[config.mk]
export PLATFORM = ihp-sg13g2
export DESIGN_NAME = instruction_fetch_unit_flat
export DESIGN_NICKNAME = d
export VERILOG_FILES = /design/src/rtl/instruction_fetch_unit_pkg.sv /design/src/rtl/instruction_fetch_unit_if.sv /design/src/rtl/instruction_fetch_unit_fetch_buffer.sv /design/src/rtl/instruction_fetch_unit.sv /design/src/flat_wrapper.sv
export SDC_FILE = /design/constraint.sdc
export NUM_CORES = 1
export LEC_CHECK = 0
export ABC_AREA = 0
export ABC_CLOCK_PERIOD_IN_PS = 1340
export BUFFER_PORTS_ARGS = -buffer_cell sg13g2_buf_4
export CORE_MARGIN = 22
export CORE_UTILIZATION = 25
export CTS_CLUSTER_DIAMETER = 80
export DETAILED_ROUTE_END_ITERATION = 12
export MAX_ROUTING_LAYER = Metal4
export PLACE_DENSITY = 0.54
export SYNTH_ARGS = -nofsm -noshare
export SYNTH_HDL_FRONTEND = slang
export SYNTH_HIERARCHICAL = 1
export SYNTH_SLANG_ARGS = --single-unit
[constraint.sdc]
create_clock -name clk -period 1.34 [get_ports clk]
set_clock_uncertainty 0.05 [all_clocks]
set_input_delay 0.268 -clock clk [delete_from_list [all_inputs] [get_ports clk]]
set_output_delay 0.268 -clock clk [all_outputs]
set_load 0.03 [all_outputs]
[src/rtl/instruction_fetch_unit_pkg.sv]
// CPU_package: shared widths, the HALT opcode and the fetch buffer entry type
// used by the instruction fetch unit, its bus interface and its buffer.
//   DATA_WIDTH     instruction word width (16)
//   ALU_OPCODE     opcode field width, top bits of the instruction (4)
//   IM_ADDR_WIDTH  instruction memory address width (11)
//   OP_HALT        opcode that stops fetching when HALT_DETECT_EN is defined
//   fetch_entry_t  {instr, pc} pair carried from IM capture to decode
package CPU_package;

  localparam int DATA_WIDTH    = 16;
  localparam int ALU_OPCODE    = 4;
  localparam int IM_ADDR_WIDTH = DATA_WIDTH - ALU_OPCODE - 1;

  localparam logic [ALU_OPCODE-1:0] OP_HALT = 4'hF;

  typedef struct packed {
    logic [DATA_WIDTH-1:0]    instr;
    logic [IM_ADDR_WIDTH-1:0] pc;
  } fetch_entry_t;

  // Opcode lives in the top ALU_OPCODE bits of the instruction word.
  function automatic logic isHalt(input logic [DATA_WIDTH-1:0] word);
    return word[DATA_WIDTH-1 -: ALU_OPCODE] == OP_HALT;
  endfunction

endpackage

[src/rtl/instruction_fetch_unit_if.sv]
// instruction_fetch_unit_if: groups the instruction memory read port and the
// decode valid/ready handshake of the fetch stage.
//   address_IM   IM read address (fetch -> IM)
//   out_IM       IM read data, one cycle after address_IM (IM -> fetch)
//   instr        instruction at buffer head (fetch -> decode)
//   instr_pc     address instr was fetched from (fetch -> decode)
//   instr_valid  instr/instr_pc valid (fetch -> decode)
//   instr_ready  decode accepts (decode -> fetch)
// Modports: master = fetch unit side, slave = memory/decode side.
interface instruction_fetch_unit_if;
  import CPU_package::*;

  logic [IM_ADDR_WIDTH-1:0] address_IM;
  logic [DATA_WIDTH-1:0]    out_IM;
  logic [DATA_WIDTH-1:0]    instr;
  logic [IM_ADDR_WIDTH-1:0] instr_pc;
  logic                     instr_valid;
  logic                     instr_ready;

  modport master (
    output address_IM, instr, instr_pc, instr_valid,
    input  out_IM, instr_ready
  );

  modport slave (
    input  address_IM, instr, instr_pc, instr_valid,
    output out_IM, instr_ready
  );

endinterface

[src/rtl/instruction_fetch_unit_fetch_buffer.sv]
// fetch_buffer: 2-entry in-order FIFO of fetch_entry_t between IM capture and
// decode. Head is always entry0, so the head outputs come straight from flops.
//   clk, rst_n   clock, asynchronous active-low reset
//   push_i       write entry_i at the tail
//   entry_i      {instr, pc} to store
//   pop_i        remove head (ignored when empty)
//   flush_i      discard everything; wins over push and pop
//   head_o       head entry
//   count_o      number of valid entries (0..2)
module fetch_buffer
  import CPU_package::*;
(
  input  logic         clk,
  input  logic         rst_n,
  input  logic         push_i,
  input  fetch_entry_t entry_i,
  input  logic         pop_i,
  input  logic         flush_i,
  output fetch_entry_t head_o,
  output logic [1:0]   count_o
);

  fetch_entry_t entry0_q, entry0_d;
  fetch_entry_t entry1_q, entry1_d;
  logic [1:0]   count_q, count_d;
  logic         doPop, doPush;

  always_comb begin
    entry0_d = entry0_q;
    entry1_d = entry1_q;
    count_d  = count_q;
    doPop    = pop_i && (count_q != 2'd0);
    // A push into a full buffer is only legal when the head leaves the same cycle.
    doPush   = push_i && ((count_q != 2'd2) || doPop);
    if (flush_i) begin
      count_d = 2'd0;
    end else begin
      case ({doPush, doPop})
        2'b10: begin
          if (count_q == 2'd0) entry0_d = entry_i;
          else                 entry1_d = entry_i;
          count_d = count_q + 2'd1;
        end
        2'b01: begin
          entry0_d = entry1_q;
          count_d  = count_q - 2'd1;
        end
        2'b11: begin
          if (count_q == 2'd1) begin
            entry0_d = entry_i;
          end else begin
            entry0_d = entry1_q;
            entry1_d = entry_i;
          end
        end
        default: ;
      endcase
    end
  end

  always_ff @(posedge clk or negedge rst_n) begin
    if (!rst_n) begin
      entry0_q <= '0;
      entry1_q <= '0;
      count_q  <= 2'd0;
    end else begin
      entry0_q <= entry0_d;
      entry1_q <= entry1_d;
      count_q  <= count_d;
    end
  end

  assign head_o  = entry0_q;
  assign count_o = count_q;

endmodule

[src/rtl/instruction_fetch_unit.sv]
// instruction_fetch_unit: fetch stage in front of a synchronous instruction
// memory. Owns the PC, issues one IM read per cycle while buffer credit allows,
// captures out_IM a cycle later and hands {instr, pc} to decode.
//   clk, rst_n      clock, asynchronous active-low reset
//   en              fetch enable; 0 stops new reads (in-flight read still lands)
//   branch_taken    redirect pulse; flushes buffer and squashes in-flight read
//   branch_target   new PC, sampled with branch_taken
//   halted          HALT opcode seen (only with HALT_DETECT_EN, else 0)
//   fetch_bus       instruction_fetch_unit_if.master: IM port + decode handshake
// Optional feature macro: HALT_DETECT_EN enables HALT opcode detection.
module instruction_fetch_unit
  import CPU_package::*;
#(
  parameter logic [IM_ADDR_WIDTH-1:0] RESET_PC  = 11'h000,
  parameter int                       BUF_DEPTH = 2  // only 2 is supported
) (
  input  logic                     clk,
  input  logic                     rst_n,
  input  logic                     en,
  input  logic                     branch_taken,
  input  logic [IM_ADDR_WIDTH-1:0] branch_target,
  output logic                     halted,
  instruction_fetch_unit_if.master fetch_bus
);

  localparam logic [2:0] DepthLimit = 3'(BUF_DEPTH);

  logic [IM_ADDR_WIDTH-1:0] pc_q, pc_d;
  logic [IM_ADDR_WIDTH-1:0] inflightPc_q, inflightPc_d;
  logic                     inflight_q, inflight_d;

  fetch_entry_t headEntry;
  fetch_entry_t captureEntry;
  logic [1:0]   bufCount;
  logic         instrValid;
  logic         pop, push, issue;
  logic [2:0]   occupancy;
  logic         haltedNow;

  assign instrValid = (bufCount != 2'd0);
  assign pop        = instrValid & fetch_bus.instr_ready;

  // Slots committed after this edge: buffered + in flight - leaving. Issuing
  // only below the buffer depth guarantees every in-flight read has a home.
  assign occupancy = {1'b0, bufCount} + {2'b00, inflight_q} - {2'b00, pop};
  assign issue     = en & ~haltedNow & ~branch_taken & (occupancy < DepthLimit);

  // Once halted, a read issued alongside the HALT push is dropped on arrival.
  assign push = inflight_q & ~branch_taken & ~haltedNow;

  assign captureEntry.instr = fetch_bus.out_IM;
  assign captureEntry.pc    = inflightPc_q;

  always_comb begin
    pc_d         = pc_q;
    inflightPc_d = inflightPc_q;
    inflight_d   = issue;
    if (branch_taken) begin
      pc_d = branch_target;
    end else if (issue) begin
      pc_d         = pc_q + 1'b1;
      inflightPc_d = pc_q;
    end
  end

  always_ff @(posedge clk or negedge rst_n) begin
    if (!rst_n) begin
      pc_q         <= RESET_PC;
      inflightPc_q <= '0;
      inflight_q   <= 1'b0;
    end else begin
      pc_q         <= pc_d;
      inflightPc_q <= inflightPc_d;
      inflight_q   <= inflight_d;
    end
  end

`ifdef HALT_DETECT_EN
  logic halted_q, halted_d;

  always_comb begin
    halted_d = halted_q;
    if (branch_taken) begin
      halted_d = 1'b0;
    end else if (push && isHalt(fetch_bus.out_IM)) begin
      halted_d = 1'b1;
    end
  end

  always_ff @(posedge clk or negedge rst_n) begin
    if (!rst_n) begin
      halted_q <= 1'b0;
    end else begin
      halted_q <= halted_d;
    end
  end

  assign haltedNow = halted_q;
`else
  assign haltedNow = 1'b0;
`endif

  fetch_buffer u_fetch_buffer (
    .clk     (clk),
    .rst_n   (rst_n),
    .push_i  (push),
    .entry_i (captureEntry),
    .pop_i   (pop),
    .flush_i (branch_taken),
    .head_o  (headEntry),
    .count_o (bufCount)
  );

  assign fetch_bus.address_IM  = pc_q;
  assign fetch_bus.instr       = headEntry.instr;
  assign fetch_bus.instr_pc    = headEntry.pc;
  assign fetch_bus.instr_valid = instrValid;
  assign halted                = haltedNow;

endmodule
[src/flat_wrapper.sv]
// flat-port wrapper written by rule: the top's interface ports become plain ports
module instruction_fetch_unit_flat import CPU_package::*;
#(
  parameter logic [IM_ADDR_WIDTH-1:0] RESET_PC  = 11'h000,
  parameter int                       BUF_DEPTH = 2                        
)
  (clk, rst_n, en, branch_taken, branch_target, halted, fetch_bus_address_IM, fetch_bus_instr, fetch_bus_instr_pc, fetch_bus_instr_valid, fetch_bus_out_IM, fetch_bus_instr_ready);
  instruction_fetch_unit_if fetch_bus_i ();
  input  logic clk;
  input  logic rst_n;
  input  logic en;
  input  logic branch_taken;
  input  logic [IM_ADDR_WIDTH-1:0] branch_target;
  output logic halted;
  output wire logic [$bits(fetch_bus_i.address_IM)-1:0] fetch_bus_address_IM;
  output wire logic [$bits(fetch_bus_i.instr)-1:0] fetch_bus_instr;
  output wire logic [$bits(fetch_bus_i.instr_pc)-1:0] fetch_bus_instr_pc;
  output wire logic [$bits(fetch_bus_i.instr_valid)-1:0] fetch_bus_instr_valid;
  input wire logic [$bits(fetch_bus_i.out_IM)-1:0] fetch_bus_out_IM;
  input wire logic [$bits(fetch_bus_i.instr_ready)-1:0] fetch_bus_instr_ready;
  assign fetch_bus_address_IM = fetch_bus_i.address_IM;
  assign fetch_bus_instr = fetch_bus_i.instr;
  assign fetch_bus_instr_pc = fetch_bus_i.instr_pc;
  assign fetch_bus_instr_valid = fetch_bus_i.instr_valid;
  assign fetch_bus_i.out_IM = fetch_bus_out_IM;
  assign fetch_bus_i.instr_ready = fetch_bus_instr_ready;
  instruction_fetch_unit #(.RESET_PC(RESET_PC), .BUF_DEPTH(BUF_DEPTH)) u_core (.clk(clk), .rst_n(rst_n), .en(en), .branch_taken(branch_taken), .branch_target(branch_target), .halted(halted), .fetch_bus(fetch_bus_i));
endmodule
==> results.json, run 1 <==
{
  "clock_path_buffers": 2,
  "antenna_found_initial": 0,
  "cp.arrival_ns": 1.35,
  "nets": 414,
  "synth_cell_type_count": 32,
  "initial_utilization_pct": 25.18,
  "globalRouteTotalUtil_pct": 5.651,
  "cell_type_with_the_largest_total_area_after_synthesis": "sg13g2_dfrbpq_1",
  "post_cts_hold_fix_bufs": 0,
  "cts-buffers-inserted": 17,
  "final-instance-count-excl-fill": 381,
  "finalHoldViolations": 0,
  "syn_to_final_growth_pct": 30.36,
  "worst_slew_margin_rel_pct": 90.55,
  "p_leak_nw": 1189,
  "htree_num_levels": 4,
  "setup_violations": 0,
  "antennaDiodeCount": 0,
  "grt_start_max_net_pins": 17,
  "metal3_length_mm": 5.995,
  "avgViaCountPerCell": 6.134,
  "fin_crit_ns": 1.229,
  "final.setup.tns_ns": 0,
  "cells_taking_the_most_area_after_synthesis": "sg13g2_dfrbpq_1 (58%), sg13g2_mux2_1 (24%), sg13g2_mux2_2 (2.4%), sg13g2_buf_8 (2.1%), sg13g2_o21ai_1 (1.9%)",
  "wl_metal4_um": 72,
  "half_perimeter_wire_length_of_the_detailed_placement_result_mm": 9.601,
  "grt_setup_unrepaired": "no",
  "worst_hold_path_type": "primary input to register",
  "cp_slowest_stage_delay_ns": 0.18,
  "port-buffer-count": 70,
  "worstPathRequired_ns": 1.46,
  "first_pass_iters": 4,
  "synth_top_cell_area_share_pct": 57.93,
  "final_min_period_over_clock_period_pct": 91.72,
  "root_buffer": "sg13g2_buf_8",
  "layout.cells.most_common_list": "sg13g2_mux2_1 (87), sg13g2_dfrbpq_1 (79), sg13g2_buf_4 (72)",
  "grt_overflow_total": 0,
  "wire_length_of_the_first_global_routing_pass_mm": 19.09,
  "end_kind": "register",
  "post-cts-setup-buffer-count": 0,
  "fraction_of_the_mapped_netlist_area_in_simple_logic_gates_pct": 6.138,
  "metal2_length_mm": 6.186,
  "fmaxAchievable_mhz": 813.7,
  "synth_fp_nets": 296,
  "postSynthRegisterBits": 79,
  "synthesized_area_fraction_occupied_by_ao_oa_aoi_and_oai_cells_pct": 2.960,
  "std_cell_rows": 43,
  "cts_tree": "done",
  "fanout_violations": 1,
  "vias": 2337,
  "worst_setup_path_start_kind": "register",
  "place.detailed.instances": 363,
  "synth.mux.area_fraction_pct": 26.02,
  "clkTransAtPathRegs_ns": 0.03,
  "cpMostUsedCell": "sg13g2_buf_8",
  "first_iter_violations": 90,
  "grt_pass1_vias": 2677,
  "die_area_um2": 43040,
  "die-height_um": 207.5,
  "yosys.area_share.xor_xnor_pct": 2.390,
  "critical-path-top-delay-family": "buffers and inverters",
  "drt.antenna.violating_nets": 0,
  "pwr_density_cell_nw_per_um2": 874.7,
  "cp_num_buf_inv": 3,
  "status": "finished, violations left",
  "wl_mm": 12.26,
  "final-max-slew-violation-count": 0,
  "layout.cells.most_common": "sg13g2_mux2_1",
  "number_of_top_level_design_ports": 72,
  "cts.repair.resized": 0,
  "die_w_um": 207.5,
  "main_combinational_cell_family_by_area_after_synthesis": "multiplexers",
  "tightestPinTransition_ns": 0.2368,
  "clk_latency_ns": 0.29,
  "hold-worst-slack_ns": 0.08844,
  "max_cap_violations": 0,
  "detail_route.wl_per_cell_um": 32.17,
  "critical_path.cell_chain": "or2_2 > nand2_1 > inv_1 > o21ai_1 > buf_8 > buf_8 > mux2_2 > mux2_1",
  "setup.worst_path.class": "register to register",
  "vdd_ir_drop_max_uv": 10280,
  "syn_avg_cell_area_um2": 25.31,
  "syn_area_um2": 6681,
  "critical_path.slowest_cell": "sg13g2_mux2_2",
  "drive_gt1_share_pct": 32.02,
  "drc": 0,
  "violations_in_the_final_reports": "fanout limit",
  "filler_cell_count": 1675,
  "path_max_fanout": 8,
  "clock_sinks": 79,
  "synth-seq-area-share_pct": 57.93,
  "synth.yosys.warnings": 5,
  "routabilityCongestion": 0.6321,
  "synthesized_instance_count": 264,
  "taps": 0,
  "core_region_area_um2": 26530
}
==> cell type report <==
cell class	count	area [um^2]	area share, %
sequential	79	3870	44.44
multi-input combinational	169	2511	28.83
timing repair buffer	113	1560	17.92
clock buffer	17	749.3	8.604
tie	1	7.258	0.08333
clock inverter	1	5.443	0.06250
inverter	1	5.443	0.06250
==> state kept, by name (all words and copies together) (netlist names) <==
register / count
u_core/u_fetch_buffer/entry1_q: 27
u_core/u_fetch_buffer/head_o: 27
u_core/fetch_bus.address_IM: 11
u_core/inflightPc_q: 11
u_core/u_fetch_buffer/count_o: 2
u_core/inflight_q: 1
==> final timing paths <==
kind                                              startpoint                                end  slack, ns  depth (start not counted)
hold / removal                              branch_target[6]     u_core/fetch_bus.address_IM[6]       0.09                          3
max in group asynchronous                              rst_n   u_core/u_fetch_buffer/head_o[19]       0.74                          3
setup / recovery            u_core/u_fetch_buffer/count_o[0]   u_core/u_fetch_buffer/head_o[26]       0.11                          8
min in group asynchronous                              rst_n             u_core/inflightPc_q[8]       0.19                          2
hold reg to reg            u_core/u_fetch_buffer/entry1_q[6]  u_core/u_fetch_buffer/entry1_q[6]       0.26                          1
setup reg to reg            u_core/u_fetch_buffer/count_o[0]   u_core/u_fetch_buffer/head_o[26]       0.11                          8
==> cell usage after synthesis <==
master           number
sg13g2_buf_8          6
sg13g2_nand2_1       11
sg13g2_xor2_1         8
sg13g2_a21oi_2        2
sg13g2_o21ai_1       14
sg13g2_inv_1          1
sg13g2_buf_2          1
sg13g2_nor4_1         1
sg13g2_nor2b_1        3
sg13g2_nand4_1        3
sg13g2_nand2b_1       1
sg13g2_xnor2_1        3
sg13g2_buf_4          2
sg13g2_buf_1          3
sg13g2_and3_1         1
sg13g2_or2_1          1
sg13g2_nand2b_2       1
sg13g2_and4_2         1
sg13g2_nor2b_2        2
sg13g2_and2_1         4
sg13g2_nor2_2         1
sg13g2_buf_16         2
sg13g2_nand3_1        6
sg13g2_and4_1         2
sg13g2_a21oi_1        3
sg13g2_tielo          1
sg13g2_mux2_2         8
sg13g2_dfrbpq_1      79
sg13g2_nor2_1         4
sg13g2_a221oi_1       1
sg13g2_nand3b_1       1
sg13g2_mux2_1        87
==> metrics by stage <==
step / utilization [%] / total power, mW / area (um^2) / setup slack, ns
after detailed placement: 29.99 / 5.153 / 7954 / 0.03574
after global routing: 32.83 / 7.897 / 8709 / 0.001197
final: 32.83 / 7.618 / 8709 / 0.1110
after CTS: 32.83 / 7.720 / 8709 / 0.08610
after floorplan: - / 4.565 / 6686 / 0.003186
after global placement: 29.99 / 5.143 / 7954 / 0.03840
==> worst register-to-register path, stage by stage (launching register included) <==
cell,delay [ns]
sg13g2_dfrbpq_1,0.17
sg13g2_or2_2,0.14
sg13g2_nand2_1,0.04
sg13g2_inv_1,0.10
sg13g2_o21ai_1,0.09
sg13g2_buf_8,0.13
sg13g2_buf_8,0.09
sg13g2_mux2_2,0.18
sg13g2_mux2_1,0.11
==> power by group <==
part           internal [mW]  switching, mW
logic                  0.611          0.504
clock network           1.79          0.739
registers               3.78          0.193
total                   6.18           1.44
==> layer usage <==
layer   share of wire (%)  up-vias  GRT usage [%]
Metal1                  -     1242              -
Metal5                  0        -              -
Metal4               0.59        0              0
Metal3                 49       25          7.049
Metal2                 50     1070          9.496
==> cells by family (layout without fill, tap and decap cells) <==
| logic type | Yosys count | in the layout |
|---|---|---|
| xor gates and xnor gates | 11 | 11 |
| muxes | 95 | 95 |
| buffers and inverters | 15 | 132 |
| and+or+nand+nor | 43 | 43 |
| other | 1 | 1 |
| DFF | 79 | 79 |
| AOI/OAI and AO/OA | 20 | 20 |
(Power assumes the default switching activity.)
==> run 2, diff against run 1 <==
--- a/constraint.sdc
+++ b/constraint.sdc
@@ -3,3 +3,3 @@
 set_input_delay 0.268 -clock clk [delete_from_list [all_inputs] [get_ports clk]]
 set_output_delay 0.268 -clock clk [all_outputs]
-set_load 0.03 [all_outputs]
+set_load 0.005 [all_outputs]
==> results.json, run 2 (synthesis results as in run 1) <==
{
  "avgViaCountPerCell": 5.832,
  "final_min_period_over_clock_period_pct": 92.64,
  "grt_setup_unrepaired": "no",
  "p_int_mw": 6.174,
  "clock_sinks": 79,
  "clock_path_buffers": 2,
  "drive_gt1_share_pct": 32.20,
  "routabilityCongestion": 0.6360,
  "critical-path-top-delay-family": "buffers and inverters",
  "end_kind": "register",
  "final-max-slew-violation-count": 0,
  "die-height_um": 207.5,
  "detail_route.wl_per_cell_um": 31.39,
  "clkTransAtPathRegs_ns": 0.03,
  "violations_in_the_final_reports": "fanout limit",
  "first_iter_violations": 52,
  "die_w_um": 207.5,
  "worst_slew_margin_rel_pct": 90.33,
  "post-cts-setup-buffer-count": 0,
  "globalRouteTotalUtil_pct": 5.394,
  "fanout_violations": 1,
  "worst_hold_path_type": "primary input to register",
  "worst_setup_path_start_kind": "register",
  "critical_path.cell_chain": "buf_1 > nor2_1 > o21ai_1 > nor2_2 > buf_8 > mux2_2",
  "cp_slowest_stage_delay_ns": 0.19,
  "htree_num_levels": 4,
  "std_cell_rows": 43,
  "cts-buffers-inserted": 17,
  "grt_overflow_total": 0,
  "p_leak_nw": 1186,
  "net-switching-power_mw": 1.193,
  "p_seq_share_pct": 53.9,
  "cp_num_buf_inv": 2,
  "antenna_found_initial": 0,
  "vias": 2228,
  "critical_path.slowest_cell": "sg13g2_dfrbpq_1",
  "grt_pass1_vias": 2526,
  "layout.cells.most_common_list": "sg13g2_mux2_1 (87), sg13g2_dfrbpq_1 (79), sg13g2_buf_4 (71)",
  "syn_to_final_growth_pct": 30.42,
  "antennaDiodeCount": 0,
  "path_max_fanout": 8,
  "port-buffer-count": 70,
  "place.detailed.instances": 364,
  "drt.antenna.violating_nets": 0,
  "core_region_area_um2": 26530,
  "setup.worst_path.class": "register to register",
  "layout.core_utilization_pct": 32.85,
  "pwr_density_cell_nw_per_um2": 845.7,
  "first_pass_iters": 4,
  "p_comb_share_pct": 11.7,
  "status": "finished, violations left",
  "drc": 0,
  "clk_latency_ns": 0.29,
  "layout.cells.most_common": "sg13g2_mux2_1",
  "setup_violations": 0,
  "wl_mm": 11.99,
  "taps": 0,
  "root_buffer": "sg13g2_buf_8",
  "final.setup.tns_ns": 0,
  "vdd_ir_drop_max_uv": 5314,
  "worstPathRequired_ns": 1.46,
  "finalHoldViolations": 0,
  "cts_tree": "done",
  "initial_utilization_pct": 25.18,
  "grt_start_max_net_pins": 17,
  "post_cts_hold_fix_bufs": 0,
  "cp.arrival_ns": 1.36,
  "p_clk_share_pct": 34.4,
  "die_area_um2": 43040,
  "half_perimeter_wire_length_of_the_detailed_placement_result_mm": 9.424,
  "final-instance-count-excl-fill": 382,
  "wire_length_of_the_first_global_routing_pass_mm": 18.30,
  "nets": 415,
  "tightestPinTransition_ns": 0.2424,
  "fin_crit_ns": 1.241,
  "max_cap_violations": 0,
  "fmaxAchievable_mhz": 805.6,
  "sw_frac_of_total_pct": 16.19,
  "number_of_top_level_design_ports": 72
}
[run 2: changes by cell type in the layout (fill, tap and decap cells not counted)]
cell	delta
sg13g2_inv_1	-1
sg13g2_buf_2	+2
sg13g2_or2_1	+1
sg13g2_inv_2	+1
sg13g2_or2_2	-1
sg13g2_buf_4	-1
[run 2: through the flow]
| step | setup slack (ns) | hold WS [ns] | area, um^2 | power, mW |
|---|---|---|---|---|
| after floorplan | 0.01888 | 0.2488 | 6684 | 4.310 |
| after global placement | 0.04019 | 0.2586 | 7947 | 4.890 |
| after detailed placement | 0.03450 | 0.2592 | 7954 | 4.898 |
| after CTS | 0.05079 | 0.07302 | 8709 | 7.463 |
| after global routing | 0.01593 | 0.07405 | 8713 | 7.637 |
| final | 0.09865 | 0.09195 | 8713 | 7.368 |
[run 2: metal layers]
metal	routed length (um)	vias to the layer above	track usage, %
Metal4	78	0	0
Metal3	5512	8	6.427
Metal1	-	1246	-
Metal2	6399	974	9.454
Metal5	0	-	-
[run 2: final cells by class]
cell class              count  area, um^2
repair buffers            114        1564
clock buffers              17       749.3
clock inverters             1       5.443
multi-input cells         169        2509
fillers                  1686       17810
inverters                   1       7.258
tie cells                   1       7.258
flip-flops and latches     79        3870
[run 2: path summary, 6_finish.rpt]
path	from	endpoint	slack [ns]	depth (start not counted)
max	u_core/u_fetch_buffer/count_o[1]	u_core/inflightPc_q[4]	0.1	6
min	branch_target[7]	u_core/fetch_bus.address_IM[7]	0.09	3
max reg2reg	u_core/u_fetch_buffer/count_o[1]	u_core/inflightPc_q[4]	0.1	6
min reg2reg	u_core/u_fetch_buffer/entry1_q[0]	u_core/u_fetch_buffer/entry1_q[0]	0.26	1
max in group asynchronous	rst_n	u_core/u_fetch_buffer/count_o[1]	0.57	4
min in group asynchronous	rst_n	u_core/u_fetch_buffer/head_o[9]	0.14	1
[run 2: timing repair]
item | in CTS | in global routing
hold endpoints to repair | 0 | 0
endpoints found under the setup margin | 0 | 17
resized for setup | 0 | 2
[run 2: worst reg2reg max path, stage by stage (launching register included)]
cell	delay, ns
sg13g2_dfrbpq_1	0.19
sg13g2_buf_1	0.16
sg13g2_nor2_1	0.12
sg13g2_o21ai_1	0.14
sg13g2_nor2_2	0.16
sg13g2_buf_8	0.13
sg13g2_mux2_2	0.17
[run 2: power groups by stage]
stage                     clock [mW]  sequential, mW  combinational [mW]
after global routing            2.67            4.02               0.948
final                           2.53            3.97               0.865
after CTS                       2.58            3.98               0.895
after floorplan                    0            3.95               0.361
after detailed placement           0            4.01               0.891
after global placement             0            4.00               0.889
==> run 3, diff against run 2 <==
CORE_UTILIZATION = 50   (was 25)
PLACE_DENSITY = 0.87   (was 0.54)
==> results.json, run 3 (synthesis results as in run 1) <==
{
  "footprint_of_the_multi_input_gates_um2": 2509,
  "grt_start_max_net_pins": 17,
  "final_area_um2": 8268,
  "avgViaCountPerCell": 6.216,
  "cts.repair.resized": 0,
  "worst_setup_path_start_kind": "register",
  "tightestPinTransition_ns": 0.2232,
  "port-buffer-count": 70,
  "first_iter_violations": 96,
  "taps": 0,
  "worst_hold_path_type": "primary input to register",
  "cts_tree": "done",
  "clock_path_buffers": 2,
  "clk_latency_ns": 0.33,
  "layout.core_utilization_pct": 63.29,
  "nets": 412,
  "first_pass_iters": 4,
  "grt_overflow_total": 0,
  "grt_setup_unrepaired": "no",
  "antennaDiodeCount": 0,
  "die-height_um": 159.6,
  "drive_gt1_share_pct": 32.72,
  "post-cts-setup-buffer-count": 0,
  "globalRouteTotalUtil_pct": 8.457,
  "vdd_ir_drop_max_uv": 5664,
  "end_kind": "register",
  "cp_slowest_stage_delay_ns": 0.19,
  "std_cell_rows": 30,
  "cts-buffers-inserted": 17,
  "p_leak_nw": 371.2,
  "storage_element_area_um2": 3870,
  "htree_num_levels": 4,
  "clkTransAtPathRegs_ns": 0.03,
  "routabilityCongestion": 0.6874,
  "fin_crit_ns": 1.291,
  "half_perimeter_wire_length_of_the_detailed_placement_result_mm": 8.934,
  "worstPathRequired_ns": 1.51,
  "worst_slew_margin_rel_pct": 91.10,
  "hold-worst-slack_ns": 0.05002,
  "antenna_found_initial": 0,
  "wire_length_of_the_first_global_routing_pass_mm": 17.29,
  "syn_to_final_growth_pct": 23.76,
  "layout.cells.most_common": "sg13g2_mux2_1",
  "finalWorstSetupSlack_ns": 0.04912,
  "groute.layer.metal4.usage_pct": 0.01778,
  "vias": 2356,
  "initial_utilization_pct": 51.14,
  "drc": 0,
  "layout.cells.most_common_list": "sg13g2_mux2_1 (87), sg13g2_dfrbpq_1 (79), sg13g2_buf_4 (73)",
  "final_min_period_over_clock_period_pct": 96.33,
  "status": "finished, violations left",
  "finalHoldViolations": 0,
  "fmaxAchievable_mhz": 774.7,
  "core_region_area_um2": 13060,
  "violations_in_the_final_reports": "fanout limit",
  "filler_cell_count": 609,
  "die_w_um": 159.6,
  "final.setup.tns_ns": 0,
  "gr-usage-metal2_pct": 14.83,
  "grt_most_used_layer": "Metal2",
  "critical_path.slowest_cell": "sg13g2_mux2_1",
  "root_buffer": "sg13g2_buf_4",
  "post-place-ws_ns": 0.01097,
  "die_area_um2": 25470,
  "setup.worst_path.class": "register to register",
  "cp.arrival_ns": 1.46,
  "critical_path.cell_chain": "buf_2 > buf_1 > o21ai_1 > buf_8 > buf_2 > mux2_1 > mux2_1",
  "detail_route.wl_per_cell_um": 29.27,
  "fanout_violations": 1,
  "path_max_fanout": 8,
  "final-max-slew-violation-count": 0,
  "globalRoutemetal3Util_pct": 10.03,
  "number_of_top_level_design_ports": 72,
  "post_cts_hold_fix_bufs": 0,
  "clock_sinks": 79,
  "drt.antenna.violating_nets": 0,
  "place_area_um2": 7869,
  "wl_mm": 11.10,
  "max_cap_violations": 0,
  "grt_pass1_vias": 2535,
  "setup_violations": 0,
  "pwr_density_cell_nw_per_um2": 761.7
}
run 3: cell types whose count changed in the layout (fill, tap and decap cells not counted):
cell	before	now
sg13g2_buf_1	25	21
sg13g2_buf_2	5	10
sg13g2_buf_4	71	73
sg13g2_buf_8	14	24
sg13g2_buf_16	16	0
run 3: final timing paths:
check                      slack (ns)                              start                                  to  cells past startpoint
setup / recovery                 0.05   u_core/u_fetch_buffer/count_o[1]    u_core/u_fetch_buffer/head_o[15]                      7
hold / removal                   0.05                   branch_target[4]      u_core/fetch_bus.address_IM[4]                      3
setup reg to reg                 0.05   u_core/u_fetch_buffer/count_o[1]    u_core/u_fetch_buffer/head_o[15]                      7
hold reg to reg                  0.27  u_core/u_fetch_buffer/entry1_q[5]   u_core/u_fetch_buffer/entry1_q[5]                      1
max in group asynchronous        0.77                              rst_n  u_core/u_fetch_buffer/entry1_q[24]                      3
min in group asynchronous        0.20                              rst_n      u_core/fetch_bus.address_IM[8]                      2
run 3: final cells by class:
| type | count | share of cell area, % |
|---|---|---|
| Sequential cell | 79 | 46.81 |
| Multi-Input combinational cell | 169 | 30.35 |
| Timing Repair Buffer | 111 | 17.86 |
| Clock buffer | 17 | 4.740 |
| Inverter | 1 | 0.08778 |
| Tie cell | 1 | 0.08778 |
| Clock inverter | 1 | 0.06583 |
run 3: layer usage:
layer | wire length [um] | vias to the layer above
Metal2 | 5718 | 1084
Metal1 | - | 1233
Metal3 | 5243 | 39
Metal4 | 133 | 0
Metal5 | 0 | -
run 3: power breakdown:
| part | total (mW) | switching (mW) | internal (mW) |
|---|---|---|---|
| Clock | 1.47 | 0.570 | 0.901 |
| Combinational | 0.854 | 0.254 | 0.599 |
| Sequential | 3.97 | 0.194 | 3.78 |
| Total | 6.30 | 1.02 | 5.28 |
run 3: critical path: cells and delay by family, from the launching register on:
kind | cells | cell delay [ns]
AO/OA/AOI/OAI | 1 | 0.15
buffers and inverters | 4 | 0.49
flip-flops | 1 | 0.18
multiplexers | 2 | 0.31
run 3: stage by stage:
step | std cells | power, mW
2_1_floorplan | 264 | 4.310
3_3_place_gp | 361 | 4.844
6_report | 379 | 6.298
5_1_grt | 379 | 6.523
3_5_place_dp | 361 | 4.883
4_1_cts | 379 | 6.359
